==> config.mk <==
export PLATFORM = asap7
export DESIGN_NAME = spmem_lsu_ctrl
export DESIGN_NICKNAME = d
export VERILOG_FILES = /design/src/rtl/spmem_lsu_ctrl.sv
export SDC_FILE = /design/constraint.sdc
export NUM_CORES = 1
export LEC_CHECK = 0
export ABC_AREA = 1
export BUFFER_PORTS_ARGS = -buffer_cell BUFx2_ASAP7_75t_R
export CAP_MARGIN = 5
export CORE_UTILIZATION = 45
export CORNER = TC
export CTS_CLUSTER_DIAMETER = 15
export DETAILED_ROUTE_END_ITERATION = 12
export PLACE_DENSITY = 0.64
export SLEW_MARGIN = 20
export SYNTH_ARGS = -nofsm -noshare
export SYNTH_HDL_FRONTEND = slang
export SYNTH_SLANG_ARGS = --single-unit
==> constraint.sdc <==
# times in ps, capacitances in fF
create_clock -name clk_i -period 690 [get_ports clk_i]
set_input_delay 69 -clock clk_i [delete_from_list [all_inputs] [get_ports clk_i]]
set_output_delay 69 -clock clk_i [all_outputs]
set_load 10 [all_outputs]
==> src/rtl/spmem_lsu_ctrl.sv <==
// -----------------------------------------------------------------------------
// spmem_lsu_ctrl
//
// Load/store front-end for the sparse memory. Byte/half/word requests are
// queued in a small request FIFO and then issued one at a time onto the
// sparse-memory port. Each request returns one response: extended load data,
// a store acknowledgement, or an error for a misaligned access or an illegal
// size.
//
// Ports
//   clk_i, rst_ni            clock, asynchronous active-low reset
//   req_valid_i/req_ready_o  request handshake (ready = FIFO not full)
//   req_we_i                 1 = store, 0 = load
//   req_size_i               00 byte, 01 half, 10 word, 11 illegal
//   req_unsigned_i           loads: zero-extend instead of sign-extend
//   req_addr_i, req_wdata_i  byte address, right-aligned store data
//   rsp_valid_o/rsp_ready_i  response handshake
//   rsp_rdata_o, rsp_err_o   load data (0 for stores/errors), error flag
//   mem_cs_no                read chip select, active low
//   mem_re_o                 read op: 0 NONE, 1 LB, 2 LH, 3 LW, 4 LBU, 5 LHU
//   mem_read_address_o       word-aligned read address
//   mem_read_data_i          raw word from memory
//   mem_we_o                 write op: 0 NONE, 1 SB, 2 SH, 3 SW
//   mem_write_address_o      byte write address
//   mem_write_data_o         write data masked to the access size
// -----------------------------------------------------------------------------
module spmem_lsu_ctrl #(
   parameter int ADDR_W     = 32,
   parameter int FIFO_DEPTH = 4
) (
   input  logic              clk_i,
   input  logic              rst_ni,
   input  logic              req_valid_i,
   output logic              req_ready_o,
   input  logic              req_we_i,
   input  logic [1:0]        req_size_i,
   input  logic              req_unsigned_i,
   input  logic [ADDR_W-1:0] req_addr_i,
   input  logic [31:0]       req_wdata_i,
   output logic              rsp_valid_o,
   input  logic              rsp_ready_i,
   output logic [31:0]       rsp_rdata_o,
   output logic              rsp_err_o,
   output logic              mem_cs_no,
   output logic [2:0]        mem_re_o,
   output logic [ADDR_W-1:0] mem_read_address_o,
   input  logic [31:0]       mem_read_data_i,
   output logic [1:0]        mem_we_o,
   output logic [ADDR_W-1:0] mem_write_address_o,
   output logic [31:0]       mem_write_data_o
);

   localparam int PTR_W = $clog2(FIFO_DEPTH);

   typedef struct packed {
      logic              we;
      logic [1:0]        size;
      logic              uns;
      logic [ADDR_W-1:0] addr;
      logic [31:0]       wdata;
   } req_t;

   // Only what load extraction needs survives past the pop.
   typedef struct packed {
      logic [1:0] size;
      logic       uns;
      logic [1:0] lane;
   } cur_t;

   typedef enum logic [2:0] {
      S_IDLE     = 3'd0,
      S_WRITE    = 3'd1,
      S_RD_ISSUE = 3'd2,
      S_RD_WAIT  = 3'd3,
      S_RESP     = 3'd4
   } state_t;

   // ---------------------------------------------------------------- helpers
   function automatic logic is_illegal(req_t r);
      return (r.size == 2'b11) ||
             (r.size == 2'b01 && r.addr[0]) ||
             (r.size == 2'b10 && r.addr[1:0] != 2'b00);
   endfunction

   function automatic logic [2:0] load_op(req_t r);
      case (r.size)
         2'b00:   return r.uns ? 3'd4 : 3'd1;
         2'b01:   return r.uns ? 3'd5 : 3'd2;
         default: return 3'd3;
      endcase
   endfunction

   function automatic logic [31:0] mask_wdata(logic [1:0] size, logic [31:0] w);
      case (size)
         2'b00:   return {24'h0, w[7:0]};
         2'b01:   return {16'h0, w[15:0]};
         default: return w;
      endcase
   endfunction

   function automatic logic [31:0] extract(cur_t c, logic [31:0] w);
      logic [7:0]  b;
      logic [15:0] h;
      b = 8'(w >> {c.lane, 3'b000});
      h = 16'(w >> {c.lane[1], 4'b0000});
      case (c.size)
         2'b00:   return c.uns ? {24'h0, b} : {{24{b[7]}}, b};
         2'b01:   return c.uns ? {16'h0, h} : {{16{h[15]}}, h};
         default: return w;
      endcase
   endfunction

   // ---------------------------------------------------------- request FIFO
   // Pointers carry one extra wrap bit so full and empty are distinguishable.
   req_t             fifo_q [FIFO_DEPTH];
   logic [PTR_W:0]   wr_ptr_q, rd_ptr_q;
   logic             full, empty, push, pop;
   req_t             in_req, head;
   state_t           state_q, state_d;
   cur_t             cur_q, cur_d;

   assign in_req = '{we: req_we_i, size: req_size_i, uns: req_unsigned_i,
                     addr: req_addr_i, wdata: req_wdata_i};

   assign empty = (wr_ptr_q == rd_ptr_q);
   assign full  = (wr_ptr_q[PTR_W] != rd_ptr_q[PTR_W]) &&
                  (wr_ptr_q[PTR_W-1:0] == rd_ptr_q[PTR_W-1:0]);
   assign req_ready_o = !full;
   assign push  = req_valid_i && !full;
   // The FSM only looks at registered FIFO state, so a request always sits
   // in the FIFO for at least one cycle.
   assign pop   = (state_q == S_IDLE) && !empty;
   assign head  = fifo_q[rd_ptr_q[PTR_W-1:0]];

   always_ff @(posedge clk_i) begin
      if (push) fifo_q[wr_ptr_q[PTR_W-1:0]] <= in_req;
   end

   always_ff @(posedge clk_i or negedge rst_ni) begin
      if (!rst_ni) begin
         wr_ptr_q <= '0;
         rd_ptr_q <= '0;
      end else begin
         if (push) wr_ptr_q <= wr_ptr_q + 1'b1;
         if (pop)  rd_ptr_q <= rd_ptr_q + 1'b1;
      end
   end

   // --------------------------------------------------------- state register
   always_ff @(posedge clk_i or negedge rst_ni) begin
      if (!rst_ni) begin
         state_q <= S_IDLE;
         cur_q   <= '0;
      end else begin
         state_q <= state_d;
         cur_q   <= cur_d;
      end
   end

   // ------------------------------------------------------------- next state
   always_comb begin
      state_d = state_q;
      cur_d   = cur_q;
      case (state_q)
         S_IDLE: begin
            if (!empty) begin
               cur_d = '{size: head.size, uns: head.uns, lane: head.addr[1:0]};
               if (is_illegal(head)) state_d = S_RESP;
               else if (head.we)     state_d = S_WRITE;
               else                  state_d = S_RD_ISSUE;
            end
         end
         S_WRITE:    state_d = S_RESP;
         S_RD_ISSUE: state_d = S_RD_WAIT;
         S_RD_WAIT:  state_d = S_RESP;
         S_RESP:     if (rsp_ready_i) state_d = S_IDLE;
         default:    state_d = S_IDLE;
      endcase
   end

   // ---------------------------------------------------------------- outputs
   // Every output is a flop; this block computes its value for the state
   // being entered, so the memory port is glitch-free.
   logic              cs_d, rsp_valid_d, rsp_err_d;
   logic [2:0]        re_d;
   logic [1:0]        we_d;
   logic [ADDR_W-1:0] raddr_d, waddr_d;
   logic [31:0]       wdata_d, rsp_rdata_d;

   always_comb begin
      cs_d        = 1'b1;
      re_d        = 3'd0;
      raddr_d     = '0;
      we_d        = 2'd0;
      waddr_d     = '0;
      wdata_d     = '0;
      rsp_valid_d = 1'b0;
      rsp_rdata_d = '0;
      rsp_err_d   = 1'b0;
      case (state_q)
         S_IDLE: begin
            if (!empty) begin
               if (is_illegal(head)) begin
                  rsp_valid_d = 1'b1;
                  rsp_err_d   = 1'b1;
               end else if (head.we) begin
                  we_d    = head.size + 2'd1;
                  waddr_d = head.addr;
                  wdata_d = mask_wdata(head.size, head.wdata);
               end else begin
                  cs_d    = 1'b0;
                  re_d    = load_op(head);
                  raddr_d = {head.addr[ADDR_W-1:2], 2'b00};
               end
            end
         end
         S_WRITE: rsp_valid_d = 1'b1;
         S_RD_ISSUE: begin
            // chip select drops after one cycle; op and address stay put
            re_d    = mem_re_o;
            raddr_d = mem_read_address_o;
         end
         S_RD_WAIT: begin
            rsp_valid_d = 1'b1;
            rsp_rdata_d = extract(cur_q, mem_read_data_i);
         end
         S_RESP: begin
            if (!rsp_ready_i) begin
               rsp_valid_d = rsp_valid_o;
               rsp_rdata_d = rsp_rdata_o;
               rsp_err_d   = rsp_err_o;
            end
         end
         default: ;
      endcase
   end

   always_ff @(posedge clk_i or negedge rst_ni) begin
      if (!rst_ni) begin
         mem_cs_no           <= 1'b1;
         mem_re_o            <= 3'd0;
         mem_read_address_o  <= '0;
         mem_we_o            <= 2'd0;
         mem_write_address_o <= '0;
         mem_write_data_o    <= '0;
         rsp_valid_o         <= 1'b0;
         rsp_rdata_o         <= '0;
         rsp_err_o           <= 1'b0;
      end else begin
         mem_cs_no           <= cs_d;
         mem_re_o            <= re_d;
         mem_read_address_o  <= raddr_d;
         mem_we_o            <= we_d;
         mem_write_address_o <= waddr_d;
         mem_write_data_o    <= wdata_d;
         rsp_valid_o         <= rsp_valid_d;
         rsp_rdata_o         <= rsp_rdata_d;
         rsp_err_o           <= rsp_err_d;
      end
   end

endmodule

==> summary by stage, run 1 <==
Layout
The area growth from synthesis to layout is 13.92%. The number of nets in the final layout is 2444. The top cell types in the final layout, fill and taps aside, are 393 x NAND2x1_ASAP7_75t_R, 349 x OAI21x1_ASAP7_75t_R, 295 x BUFx2_ASAP7_75t_R. The repair_antennas step left the layout with diodes totalling 0. Of the cells placed in the final design, the portion with a size suffix greater than 1 is 20.61%.

The library cell used most frequently in the layout, excluding fill and tap cells, is NAND2x1_ASAP7_75t_R.

Global routing
The first global-routing pass estimated 8730 µm of wire. The sum of overflow across all layers after global routing is 0. The pin count of the biggest net entering global routing is 111. The via count of the first global-routing pass is 16408. The all-layer global routing usage is 9.220%.

Synthesis
In the synthesized netlist the dominant register cell turns out to be DFFHQNx1_ASAP7_75t_R. The number of synthesis warnings is 1. For this run, the register share of the synthesized area comes to 48.92%. Each instance of the synthesized netlist takes up on average 0.1404 µm².

The register bit count reported by yosys is 420. The synthesized instance count is 1972. Counting flops with an async set or reset pin after synthesis yields a share of 35.24%.

The count of distinct cell types in the synthesized netlist is 35. The mapped netlist covers 276.8 µm².

Detailed routing
In the routed design, unresolved DRC markers number 0. Dividing the detail-routed wire length by the instance count gives 2.198 µm. The number of detailed-route iterations in the first pass is 4. Summing over every cut layer, the via total after detailed routing is 17806. The routed wire length is 5584 µm. After the first detailed-routing iteration, the DRC count stood at 274. The remaining antenna violation count after routing is 0.

The number of vias per cell is 7.010.

Clock network
The clock reaches the later pin of the worst-skew pair after 98 ps. The longest clock path from root to sink contains 3 buffers. The number of clock buffers added by TritonCTS is 24.

The post-cts gate resize count is 0. The number of clock sinks seen by CTS is 420. After clock tree synthesis, the setup repair step added 0 buffers. TritonCTS built the clock tree. The number of levels in the clock H-tree is 1. After clock tree synthesis, the clock-pin slew on the worst setup and hold paths is 18 ps. The cell chosen for the clock root is BUFx8_ASAP7_75t_R. The total of hold buffers inserted after clock tree synthesis is 32.

Timing
At the pin with the least slew margin, the transition time is 233.0 ps. Setup violations remaining at the end of the flow were counted as 0. Setup repair after global routing left no endpoint under its margin. For this run, the top clock speed supported by timing is 1.922 GHz. The worst relative slew slack is 27.17%. The time the final worst path needs with I/O delays and setup is 520.4 ps. The number of failing hold endpoints at the final stage is 0.

The clock arrives with 11.88 ps of skew. The number of max-slew violations in the final report is 0. After routing, the total negative slack on setup checks comes to 0 ps.

The share of the clock period used by the worst path after layout is 75.42%. The final hold slack is 3.608 ps.

Power
The internal cell power is 0.002087 W. The fraction of power consumed by sequential logic is 38.2%. For this design the static power due to leakage is 244.4 nW. Combinational cells account for 46.3% of the total power.

The clock group share of total power is 15.5%. The fraction of power spent switching nets is 42.62%. For this design the ratio of total power to cell area is 11530 mW/mm². The worst voltage drop across the vdd grid is 5461 µV. In this run the power spent charging and discharging nets is 0.001550 W.

Outcome
The run finished with clean final reports.

Hold path
The worst min-delay path class is in2reg.

Placement
The half-perimeter wire length after detailed placement is 3767 µm. The final weighted congestion of routability-driven global placement is 0.5613. The count of input and output buffers is 238.

Critical path
STA classifies the critical path startpoint as a flip-flop. The kind of capture point of the worst setup path is a flip-flop. Along the worst path, the maximum fanout reaches 80.

For the worst setup path, the data required time is 772 ps. At the worst endpoint, the arrival time is 602 ps. The setup path with the least slack is of type reg2reg.

Die
Once the floorplan was initialized, standard cells occupied 45.56% of the core. During I/O placement, the number of pins put on the boundary was 241. The horizontal die dimension is 26.80 µm. The floorplan step defined a die boundary enclosing 718.4 µm². The cell row count is 91.

The die is 26.80 µm tall. The region available for standard cell placement spans 607.7 µm².

Job
The number of max-cap violations is 0.
[worst paths after layout]
check	endpoint	slack (ps)	depth (start not counted)	startpoint
max	mem_write_address_o[2]	170	8	rd_ptr_q[0]
min	fifo_q[3][49]	4	3	req_addr_i[17]
max reg2reg	mem_write_address_o[2]	170	8	rd_ptr_q[0]
min reg2reg	fifo_q[0][33]	50	1	fifo_q[0][33]
max in group asynchronous	rsp_rdata_o[10]	539	6	rst_ni
min in group asynchronous	mem_write_data_o[20]	7	3	rst_ni
[state kept, by name, summed over array words and instances, names as in the netlist]
name                 count
wr_ptr_q                 3
mem_re_o                 3
state_q                  3
mem_cs_no                1
mem_we_o                 2
mem_write_address_o     32
fifo_q                 272
mem_write_data_o        32
mem_read_address_o      30
rsp_valid_o              1
rsp_err_o                1
rsp_rdata_o             32
rd_ptr_q                 3
cur_q                    5
[worst max-delay path, stage by stage (launching register included)]
cell and delay [ps]:
DFFASRHQNx1_ASAP7_75t_R 76, BUFx6f_ASAP7_75t_R 63, XNOR2x2_ASAP7_75t_R 40, NAND2x1_ASAP7_75t_R 14, NOR2x1_ASAP7_75t_R 22, NOR2x1_ASAP7_75t_R 71, NAND3x2_ASAP7_75t_R 102, BUFx6f_ASAP7_75t_R 48
NOR2x1_ASAP7_75t_R 22
[synth_stat cells (8+ instances only)]
library cell             number  area (µm²)
NAND2x1_ASAP7_75t_R         393       34.38
OAI21x1_ASAP7_75t_R         349       40.71
DFFHQNx1_ASAP7_75t_R        272       79.32
INVx1_ASAP7_75t_R           236       10.32
DFFASRHQNx1_ASAP7_75t_R     148       56.10
AO21x1_ASAP7_75t_R          142       12.42
BUFx2_ASAP7_75t_R           110       8.019
NOR2x1_ASAP7_75t_R           66       5.774
AOI21x1_ASAP7_75t_R          48       5.599
OA211x2_ASAP7_75t_R          43       5.016
AND2x2_ASAP7_75t_R           41       3.587
OR3x1_ASAP7_75t_R            18       1.575
AOI22x1_ASAP7_75t_R          13       1.895
BUFx3_ASAP7_75t_R            12       1.050
AOI211x1_ASAP7_75t_R         11       1.925
OA21x2_ASAP7_75t_R           11       1.123
AO221x1_ASAP7_75t_R           8       1.166
[per-layer routing]
metal	GRT usage, %	wire length (µm)	up-vias
M4	2.161	457	142
M1	-	-	6901
M7	0	0	-
M5	1.753	135	0
M6	0	0	0
M3	18.28	2639	785
M2	22.87	2352	9978
[cell families after synthesis]
kind of cell / after synthesis / share of synthesized area (%)
AOI/OAI and AO/OA: 629 / 25.43
xor gates and xnor gates: 7 / 0.4055
buffers and inverters: 368 / 7.473
DFF: 420 / 48.92
other: 2 / 0.03160
and+or+nand+nor: 546 / 17.75
[layout make-up]
class / instances / area [µm²]
timing repair buffer: 324 / 25.81
fill: 3173 / 292.3
multi-input combinational: 1182 / 120.7
inverter: 238 / 10.51
sequential: 420 / 135.4
clock inverter: 10 / 1.604
clock buffer: 34 / 9.521
tie: 150 / 6.561
tap: 182 / 5.307
[power by group through the flow]
stage	registers [W]	clock network, W	logic (W)
after global placement	0.00141	0	0.00166
after detailed placement	0.00142	0	0.00168
after floorplan	0.00138	0	0.00150
after global routing	0.00141	0.000590	0.00177
after CTS	0.00139	0.000571	0.00169
final	0.00139	0.000563	0.00168
[per-stage QoR]
step,power [W],std cells,setup slack [ps],util (%),instance area [µm²]
floorplan,0.002882,2120,370.6,-,283.3
global placement,0.003078,2434,194.7,49.12,298.5
detailed placement,0.003102,2434,186.1,49.12,298.5
CTS,0.003654,2510,179.1,51.34,312.0
global route,0.003772,2540,152.4,51.90,315.4
finish,0.003638,2540,169.6,51.90,315.4
(Power assumes the default switching activity.)
==> run 2: changes to the inputs <==
- PLACE_DENSITY: 0.64 -> 0.66
- clock period: 690 -> 460 ps (I/O delays scaled with it)
==> run 2 against run 1 <==
Clock skew down 1.3 ps. Non-clock buffer count grew 128. Final cell count grew 5.0%. Flip-flop and latch count unchanged. Clock power is 42% higher. Sequential share of layout area down 1.1 points. Critical path type unchanged. Critical endpoint is now mem_write_data_o[20].
==> summary by stage, run 2 (same netlist as run 1, synthesis figures left out) <==
Clock network
Clock tree synthesis inserted a total of 23 buffers. The number of clock sinks seen by CTS is 420. The cell sitting at the root of the clock tree is a BUFx8_ASAP7_75t_R.

The number of levels in the clock H-tree is 1. The number of gates resized after CTS was 0. The clock edge transition at the registers on the reported setup and hold paths is 18 ps. TritonCTS built the clock tree. Clock latency on the worst-skew pair, taken at its later pin, is 96 ps.

The clock tree buffer depth is 3.

Detailed routing
Routed signal wires occupy layers up through M5. After detailed routing, the number of remaining DRC violations is 0. The detailed router put a total of 2306 µm of wire on M2. The average wire per standard cell is 2.134 µm.

The M3 wire length is 2743 µm. The number of vias per cell is 6.855. The remaining antenna violation count after routing is 0. The via total after detailed routing is 18275.

The iteration-0 DRC count of the detailed router is 262. The routed length on M4 is 456 µm. Before antenna repair, the detailed router went through 3 iterations. The routed wire length is 5690 µm.

Critical path
The critical path arrival is 493 ps. The critical path goes through BUFx6f -> INVx5 -> NAND2x1 -> AOI21x1 -> NOR2x2 -> AOI21x1 -> NOR2x2 -> NAND3x2 -> BUFx3 -> NOR3x1. The worst setup path is captured at a flip-flop.

The worst setup path is launched from a flip-flop. The worst register-to-register path has a setup slack of 51 ps. In this design, the largest share of critical-path delay is due to simple AND/OR/NAND/NOR gates. In this run the critical register-to-register path is launched from rd_ptr_q[0]. The count of buffer and inverter cells on the critical path is 3.

Measured in cells, the most critical reg-to-reg path has a length of 10. The critical path class is reg2reg. The maximum net fanout on the critical path is 17. The slowest stage of the critical path is the DFFASRHQNx1_ASAP7_75t_R cell. STA puts the critical path data required time at 543 ps.

The largest single stage delay on the critical path is 62 ps. The critical register-to-register path endpoint is mem_write_data_o[20]. The most critical setup path has its startpoint at rd_ptr_q[0].

Timing
The slew of the pin with the lowest slew margin is 229.5 ps. The number of failing hold endpoints at the final stage is 0. Counting I/O delays and the setup requirement, the final critical path takes 409.3 ps. The number of max-slew violations in the final report is 0. The worst pin sits at a relative slew slack of 28.27%. The clock tree skew after final layout is 10.63 ps.

Dividing the final minimum period by the clock period gives 88.97%. Setup repair after global routing left no endpoint under its margin. The total negative slack is 0 ps. Setup violations remaining at the end of the flow were counted as 0. The highest achievable clock rate is 2.443 GHz. The worst setup slack after layout is 50.72 ps.

Job
The number of max-cap violations is 0.

Die
Measured along the y axis, the die boundary spans 26.80 µm. In this run the standard cell core region covers 607.7 µm². The number of top-level pins is 241. The initial core utilization is 45.56%. The initialized floorplan defines 91 standard-cell rows. From left edge to right edge, the die measures 26.80 µm. The die covers 718.4 µm².

Global routing
The all-layer global routing usage is 9.468%. The via count of the first global-routing pass is 17096. The first global-routing pass estimated 8994 µm of wire. The pin count of the biggest net entering global routing is 92. For this run the aggregate overflow at the end of global routing stands at 0.

Layout
In the layout the commonest cells are 417 x BUFx2_ASAP7_75t_R, 393 x NAND2x1_ASAP7_75t_R, 349 x OAI21x1_ASAP7_75t_R. The number of nets in the final layout is 2571. The finished cells cover 323.5 µm². The fill cell instance count of the final layout is 3144. In the final layout, the share of cells above drive strength 1 is 24.64%. The area growth from synthesis to layout is 16.85%. The register with the most flip-flops in the layout has 272 of them. The library cell used most frequently in the layout, excluding fill and tap cells, is BUFx2_ASAP7_75t_R. Excluding fillers, the count of instances in the completed layout stands at 2666. The number of diodes added for antenna fixing is 0.

Placement
The count of input and output buffers is 238. At the end of routability-driven placement, the weighted congestion stood at 0.5582. Prior to clock tree synthesis, the placed netlist has a worst setup slack of 16.60 ps. The number of placed instances with taps included is 2445.

After detailed placement, the total cell area comes to 300.7 µm². Summed over all nets, the half-perimeter wirelength after detailed placement is 3922 µm.

Hold path
Counting instances, the worst hold path has a depth of 5. In this run the most critical hold path is launched from mem_read_data_i[0]. The worst min-delay path class is in2reg.

The end point of the most critical hold path is rsp_rdata_o[0].

Power
For this design the static power due to leakage is 252.9 nW. The worst voltage drop across the vdd grid is 6654 µV. For this design the ratio of total power to cell area is 16830 mW/mm².

Outcome
The run finished with clean final reports.
[run 2: cell count changes in the layout (fill, tap and decap cells not counted), sizes merged]
cell     before  now
BUF         358  488
INV         245  244
CKINVDC       3    0
[run 2: tightest hold or removal path: cells and delay by family]
| family | cells | cell delay (ps) |
|---|---|---|
| AO/OA/AOI/OAI | 3 | 42 |
| buffers and inverters | 1 | 18 |
| AND/OR/NAND/NOR | 1 | 9 |
[run 2: worst max-delay path by stage]
stage	end	cells after the start
floorplan	mem_write_data_o[22]	10
global placement	mem_write_data_o[5]	9
detailed placement	mem_write_data_o[7]	9
CTS	mem_write_data_o[20]	9
global route	mem_write_data_o[18]	9
finish	mem_write_data_o[20]	10
[run 2: layout make-up]
class,count,area (µm²),area share (%)
tap,182,5.307,1.641
clock inverter,6,0.5395,0.1668
inverter,238,10.51,3.250
tie,150,6.561,2.028
clock buffer,36,9.127,2.821
multi-input combinational,1182,120.7,37.30
timing repair buffer,452,35.39,10.94
sequential,420,135.4,41.86
[run 2: what timing repair did]
item	CTS	global route
endpoints found under the setup margin	0	17
setup buffers	0	2
hold endpoints to repair	406	0
hold buffers	177	0
[run 2: metrics by stage]
stage               util, %  power [W]  hold slack, ps
floorplan                 -   0.004322           19.33
global placement      49.48   0.004637           45.75
detailed placement    49.48   0.004671           45.80
CTS                   53.20   0.005472          0.9285
global route          53.24   0.005643          0.8678
finish                53.24   0.005443           6.264
[run 2: power by group]
group / switching, W / internal (W)
clock: 0.000377 / 0.000419
sequential: 0.000314 / 0.00178
combinational: 0.00163 / 0.000926
[run 2: routing by layer]
metal	vias to the layer above	global-route usage, %
M7	-	0
M6	0	0
M5	0	2.139
M4	174	1.821
M3	825	19.19
M2	10124	23.04
M1	7152	-
==> run 3: changes to the inputs <==
- CELL_PAD_IN_SITES_DETAIL_PLACEMENT: default -> 0
- CELL_PAD_IN_SITES_GLOBAL_PLACEMENT: default -> 1
- CORE_UTILIZATION: 45 -> 43
- PLACE_DENSITY: 0.66 -> 0.76
- clock period: 460 -> 360 ps (I/O delays scaled with it)
==> run 3 against run 2 <==
Critical path depth is the same. Clock power up 27%. Via count grew 3.8%. Critical endpoint is now fifo_q[3][10].
==> summary by stage, run 3 (same netlist as run 1, synthesis figures left out) <==
Outcome
The run finished with clean final reports.

Die
The die height is 27.37 µm. The full die area is 749.3 µm². The placeable core area is 635.9 µm². For this design the top-level I/O count stands at 241. After floorplanning, the core was divided into 93 placement rows.

The horizontal die dimension is 27.37 µm. The initial core utilization is 43.53%.

Global routing
The global-route wire length before repair is 9442 µm. For this run, the total global-route usage over all layers was measured as 9.544%. The M4 demand-to-capacity share in global routing is 1.917%. The pin count of the biggest net entering global routing is 51.

The highest-utilization routing layer at the global route stage is M2. The sum of overflow across all layers after global routing is 0. The M3 track utilization from global routing is 19.59%. The via count of the first global-routing pass is 17985. The global routing M2 resource utilization is 23.16%.

Power
The power per cell area is 21360 mW/mm². The cell leakage power is 280.4 nW. Combinational cells account for 49.6% of the total power.

For this design the total switching power over the nets is 0.003043 W. In this run, the clock network consumes 13.9% of the power. In this run switching power makes up 41.74% of total power. Internal power comes to 0.004247 W. Across the VDD grid, the largest voltage drop is 7728 µV. The fraction of power consumed by sequential logic is 36.5%.

Timing
The number of max-slew violations in the final report is 0. The clock period could shrink to 345.7 ps. Based on the critical path, the design can be clocked at up to 2.892 GHz. The slew of the pin with the lowest slew margin is 175.5 ps. The worst pin sits at a relative slew slack of 45.16%. The clock tree skew after final layout is 9.409 ps. Adding up every negative setup slack in the final design gives 0 ps. Setup violations remaining at the end of the flow were counted as 0. The share of the clock period used by the worst path after layout is 96.04%. Setup repair after global routing left no endpoint under its margin. The number of failing hold endpoints at the final stage came to 0.

Critical path
By startpoint and endpoint, the worst setup path is classified as reg2reg. STA classifies the critical path startpoint as a flip-flop. The count of buffer and inverter cells on the critical path is 4. The critical register-to-register path endpoint is fifo_q[3][10]. Walking the worst path, the cells encountered are BUFx3 -> XNOR2x2 -> NAND2x1 -> OA21x2 -> AND3x1 -> BUFx6f -> BUFx6f -> NAND2x1 -> BUFx2 -> OAI21x1.

The maximum net fanout on the critical path is 16. The number of cells on the worst reg-to-reg path is 10. Among all stages on the critical path, the largest delay is contributed by DFFASRHQNx1_ASAP7_75t_R. On the worst path, the slowest cell contributes a delay of 73 ps. The register-to-register setup slack is 14 ps.

For the worst setup path, the data required time is 441 ps. The worst flop-to-flop path startpoint is rd_ptr_q[0]. The critical path arrival is 427 ps.

The kind of capture point of the worst setup path is a flip-flop. The top cell family by delay on the critical path is buffers and inverters.

Layout
The top cell types in the final layout, fill and taps aside, are 480 x BUFx2_ASAP7_75t_R, 393 x NAND2x1_ASAP7_75t_R, 349 x OAI21x1_ASAP7_75t_R. Compared with the post-synthesis result, the final layout area differs by 23.30%. The register with the most flip-flops in the layout has 272 of them. The number of diodes added for antenna fixing is 0. The fraction of layout instances using a drive strength above 1 is 29.47%. After the last flow step, the layout net total stands at 2746. Leaving out fill and tap cells, the most frequent cell in the layout is BUFx2_ASAP7_75t_R. The final core utilization is 53.68%. After filler insertion, the fill cell instance count of the layout stands at 3348.

Detailed routing
Detailed routing inserted a total of 18976 vias. For this run, design rule violations remaining after detail routing come to 0. The routed wire length is 5971 µm. The number of detailed-route iterations in the first pass is 5. The detail route stage leaves a number of antenna-violating nets equal to 0. The iteration-0 DRC count of the detailed router is 306. The average wire per standard cell is 2.064 µm. The number of vias per cell is 6.559.

Clock network
The number of levels in the clock H-tree is 1. TritonCTS built the clock tree. Clock tree synthesis selected as its root buffer the cell BUFx8_ASAP7_75t_R. The clock edge transition at the registers on the reported setup and hold paths is 20 ps. The source-to-sink clock delay at the later pin of the worst-skew pair is 95 ps. The number of clock sinks seen by CTS is 420.

The longest clock path from root to sink contains 3 buffers. Buffers inserted during clock tree synthesis total 24.

Hold path
The worst hold path passes through 5 cells. For hold timing, the worst endpoint is fifo_q[3][55]. The worst hold path begins at req_addr_i[23]. The worst min-delay path class is in2reg.

Placement
Port buffering added 238 buffers. At the end of routability-driven placement, the weighted congestion stood at 0.5569. The half-perimeter wire length after detailed placement is 4363 µm.

Job
Across the run, the number of max-cap violations was 0.
==> run 3: repair_timing <==
action | in CTS | in global routing
resized for setup | 0 | 3
pin swaps | 0 | 4
hold endpoints to repair | 341 | 8
setup endpoints to repair | 28 | 86
setup buffers | 1 | 17
cloned | 0 | 1
hold buffers | 231 | 6
==> run 3: per-stage QoR <==
stage / setup slack [ps] / hold slack (ps) / total power [W] / instances / area [µm²]
final: 14.25 / 3.063 / 0.007290 / 2893 / 341.3
after global placement: 3.111 / 50.30 / 0.006169 / 2593 / 312.6
after global routing: 0.2559 / 0.002165 / 0.007563 / 2893 / 341.3
after CTS: 4.100 / 0.01672 / 0.007249 / 2869 / 339.2
after detailed placement: -4.100 / 50.70 / 0.006209 / 2593 / 312.6
after floorplan: 40.60 / 9.332 / 0.005523 / 2120 / 283.3
==> run 3: cell type report <==
type / count / area, µm² / share of cell area (%)
Timing Repair Buffer: 626 / 51.77 / 15.17
Tie cell: 150 / 6.561 / 1.922
Clock inverter: 8 / 0.5395 / 0.1580
Inverter: 238 / 10.51 / 3.080
Multi-Input combinational cell: 1182 / 120.7 / 35.35
Tap cell: 233 / 6.794 / 1.990
Sequential cell: 420 / 135.4 / 39.67
Clock buffer: 36 / 9.098 / 2.665
==> run 3: routing by layer <==
metal  wire length (µm)  share of wire, %  up-vias
M6                    0                 0        0
M3                 2949                49      865
M5                  157               2.6        0
M7                    0                 0        -
M4                  470               7.9      152
M1                    -                 -     7503
M2                 2393                40    10456
==> run 3: how the worst max path moves through the flow <==
stage	from	end	slack (ps)	cells past startpoint
floorplan	rd_ptr_q[0]	mem_write_data_o[22]	41	10
global placement	rd_ptr_q[0]	mem_write_data_o[20]	3	10
detailed placement	rd_ptr_q[0]	mem_write_data_o[5]	-4	10
CTS	rd_ptr_q[0]	mem_write_data_o[0]	4	10
global route	rd_ptr_q[0]	req_ready_o	0.3	5
finish	rd_ptr_q[0]	fifo_q[3][10]	14	10
==> run 3: worst reg2reg max path, stage by stage, from the launching register on <==
cell,delay [ps]
DFFASRHQNx1_ASAP7_75t_R,73
BUFx3_ASAP7_75t_R,28
XNOR2x2_ASAP7_75t_R,35
NAND2x1_ASAP7_75t_R,18
OA21x2_ASAP7_75t_R,34
AND3x1_ASAP7_75t_R,36
BUFx6f_ASAP7_75t_R,28
BUFx6f_ASAP7_75t_R,32
NAND2x1_ASAP7_75t_R,20
BUFx2_ASAP7_75t_R,21
OAI21x1_ASAP7_75t_R,8
==> run 3: power groups by stage <==
stage | registers, W | logic (W) | clock network, W
finish | 0.00266 | 0.00361 | 0.00101
CTS | 0.00267 | 0.00355 | 0.00102
detailed placement | 0.00271 | 0.00349 | 0
global route | 0.00270 | 0.00380 | 0.00106
floorplan | 0.00265 | 0.00287 | 0
global placement | 0.00270 | 0.00346 | 0
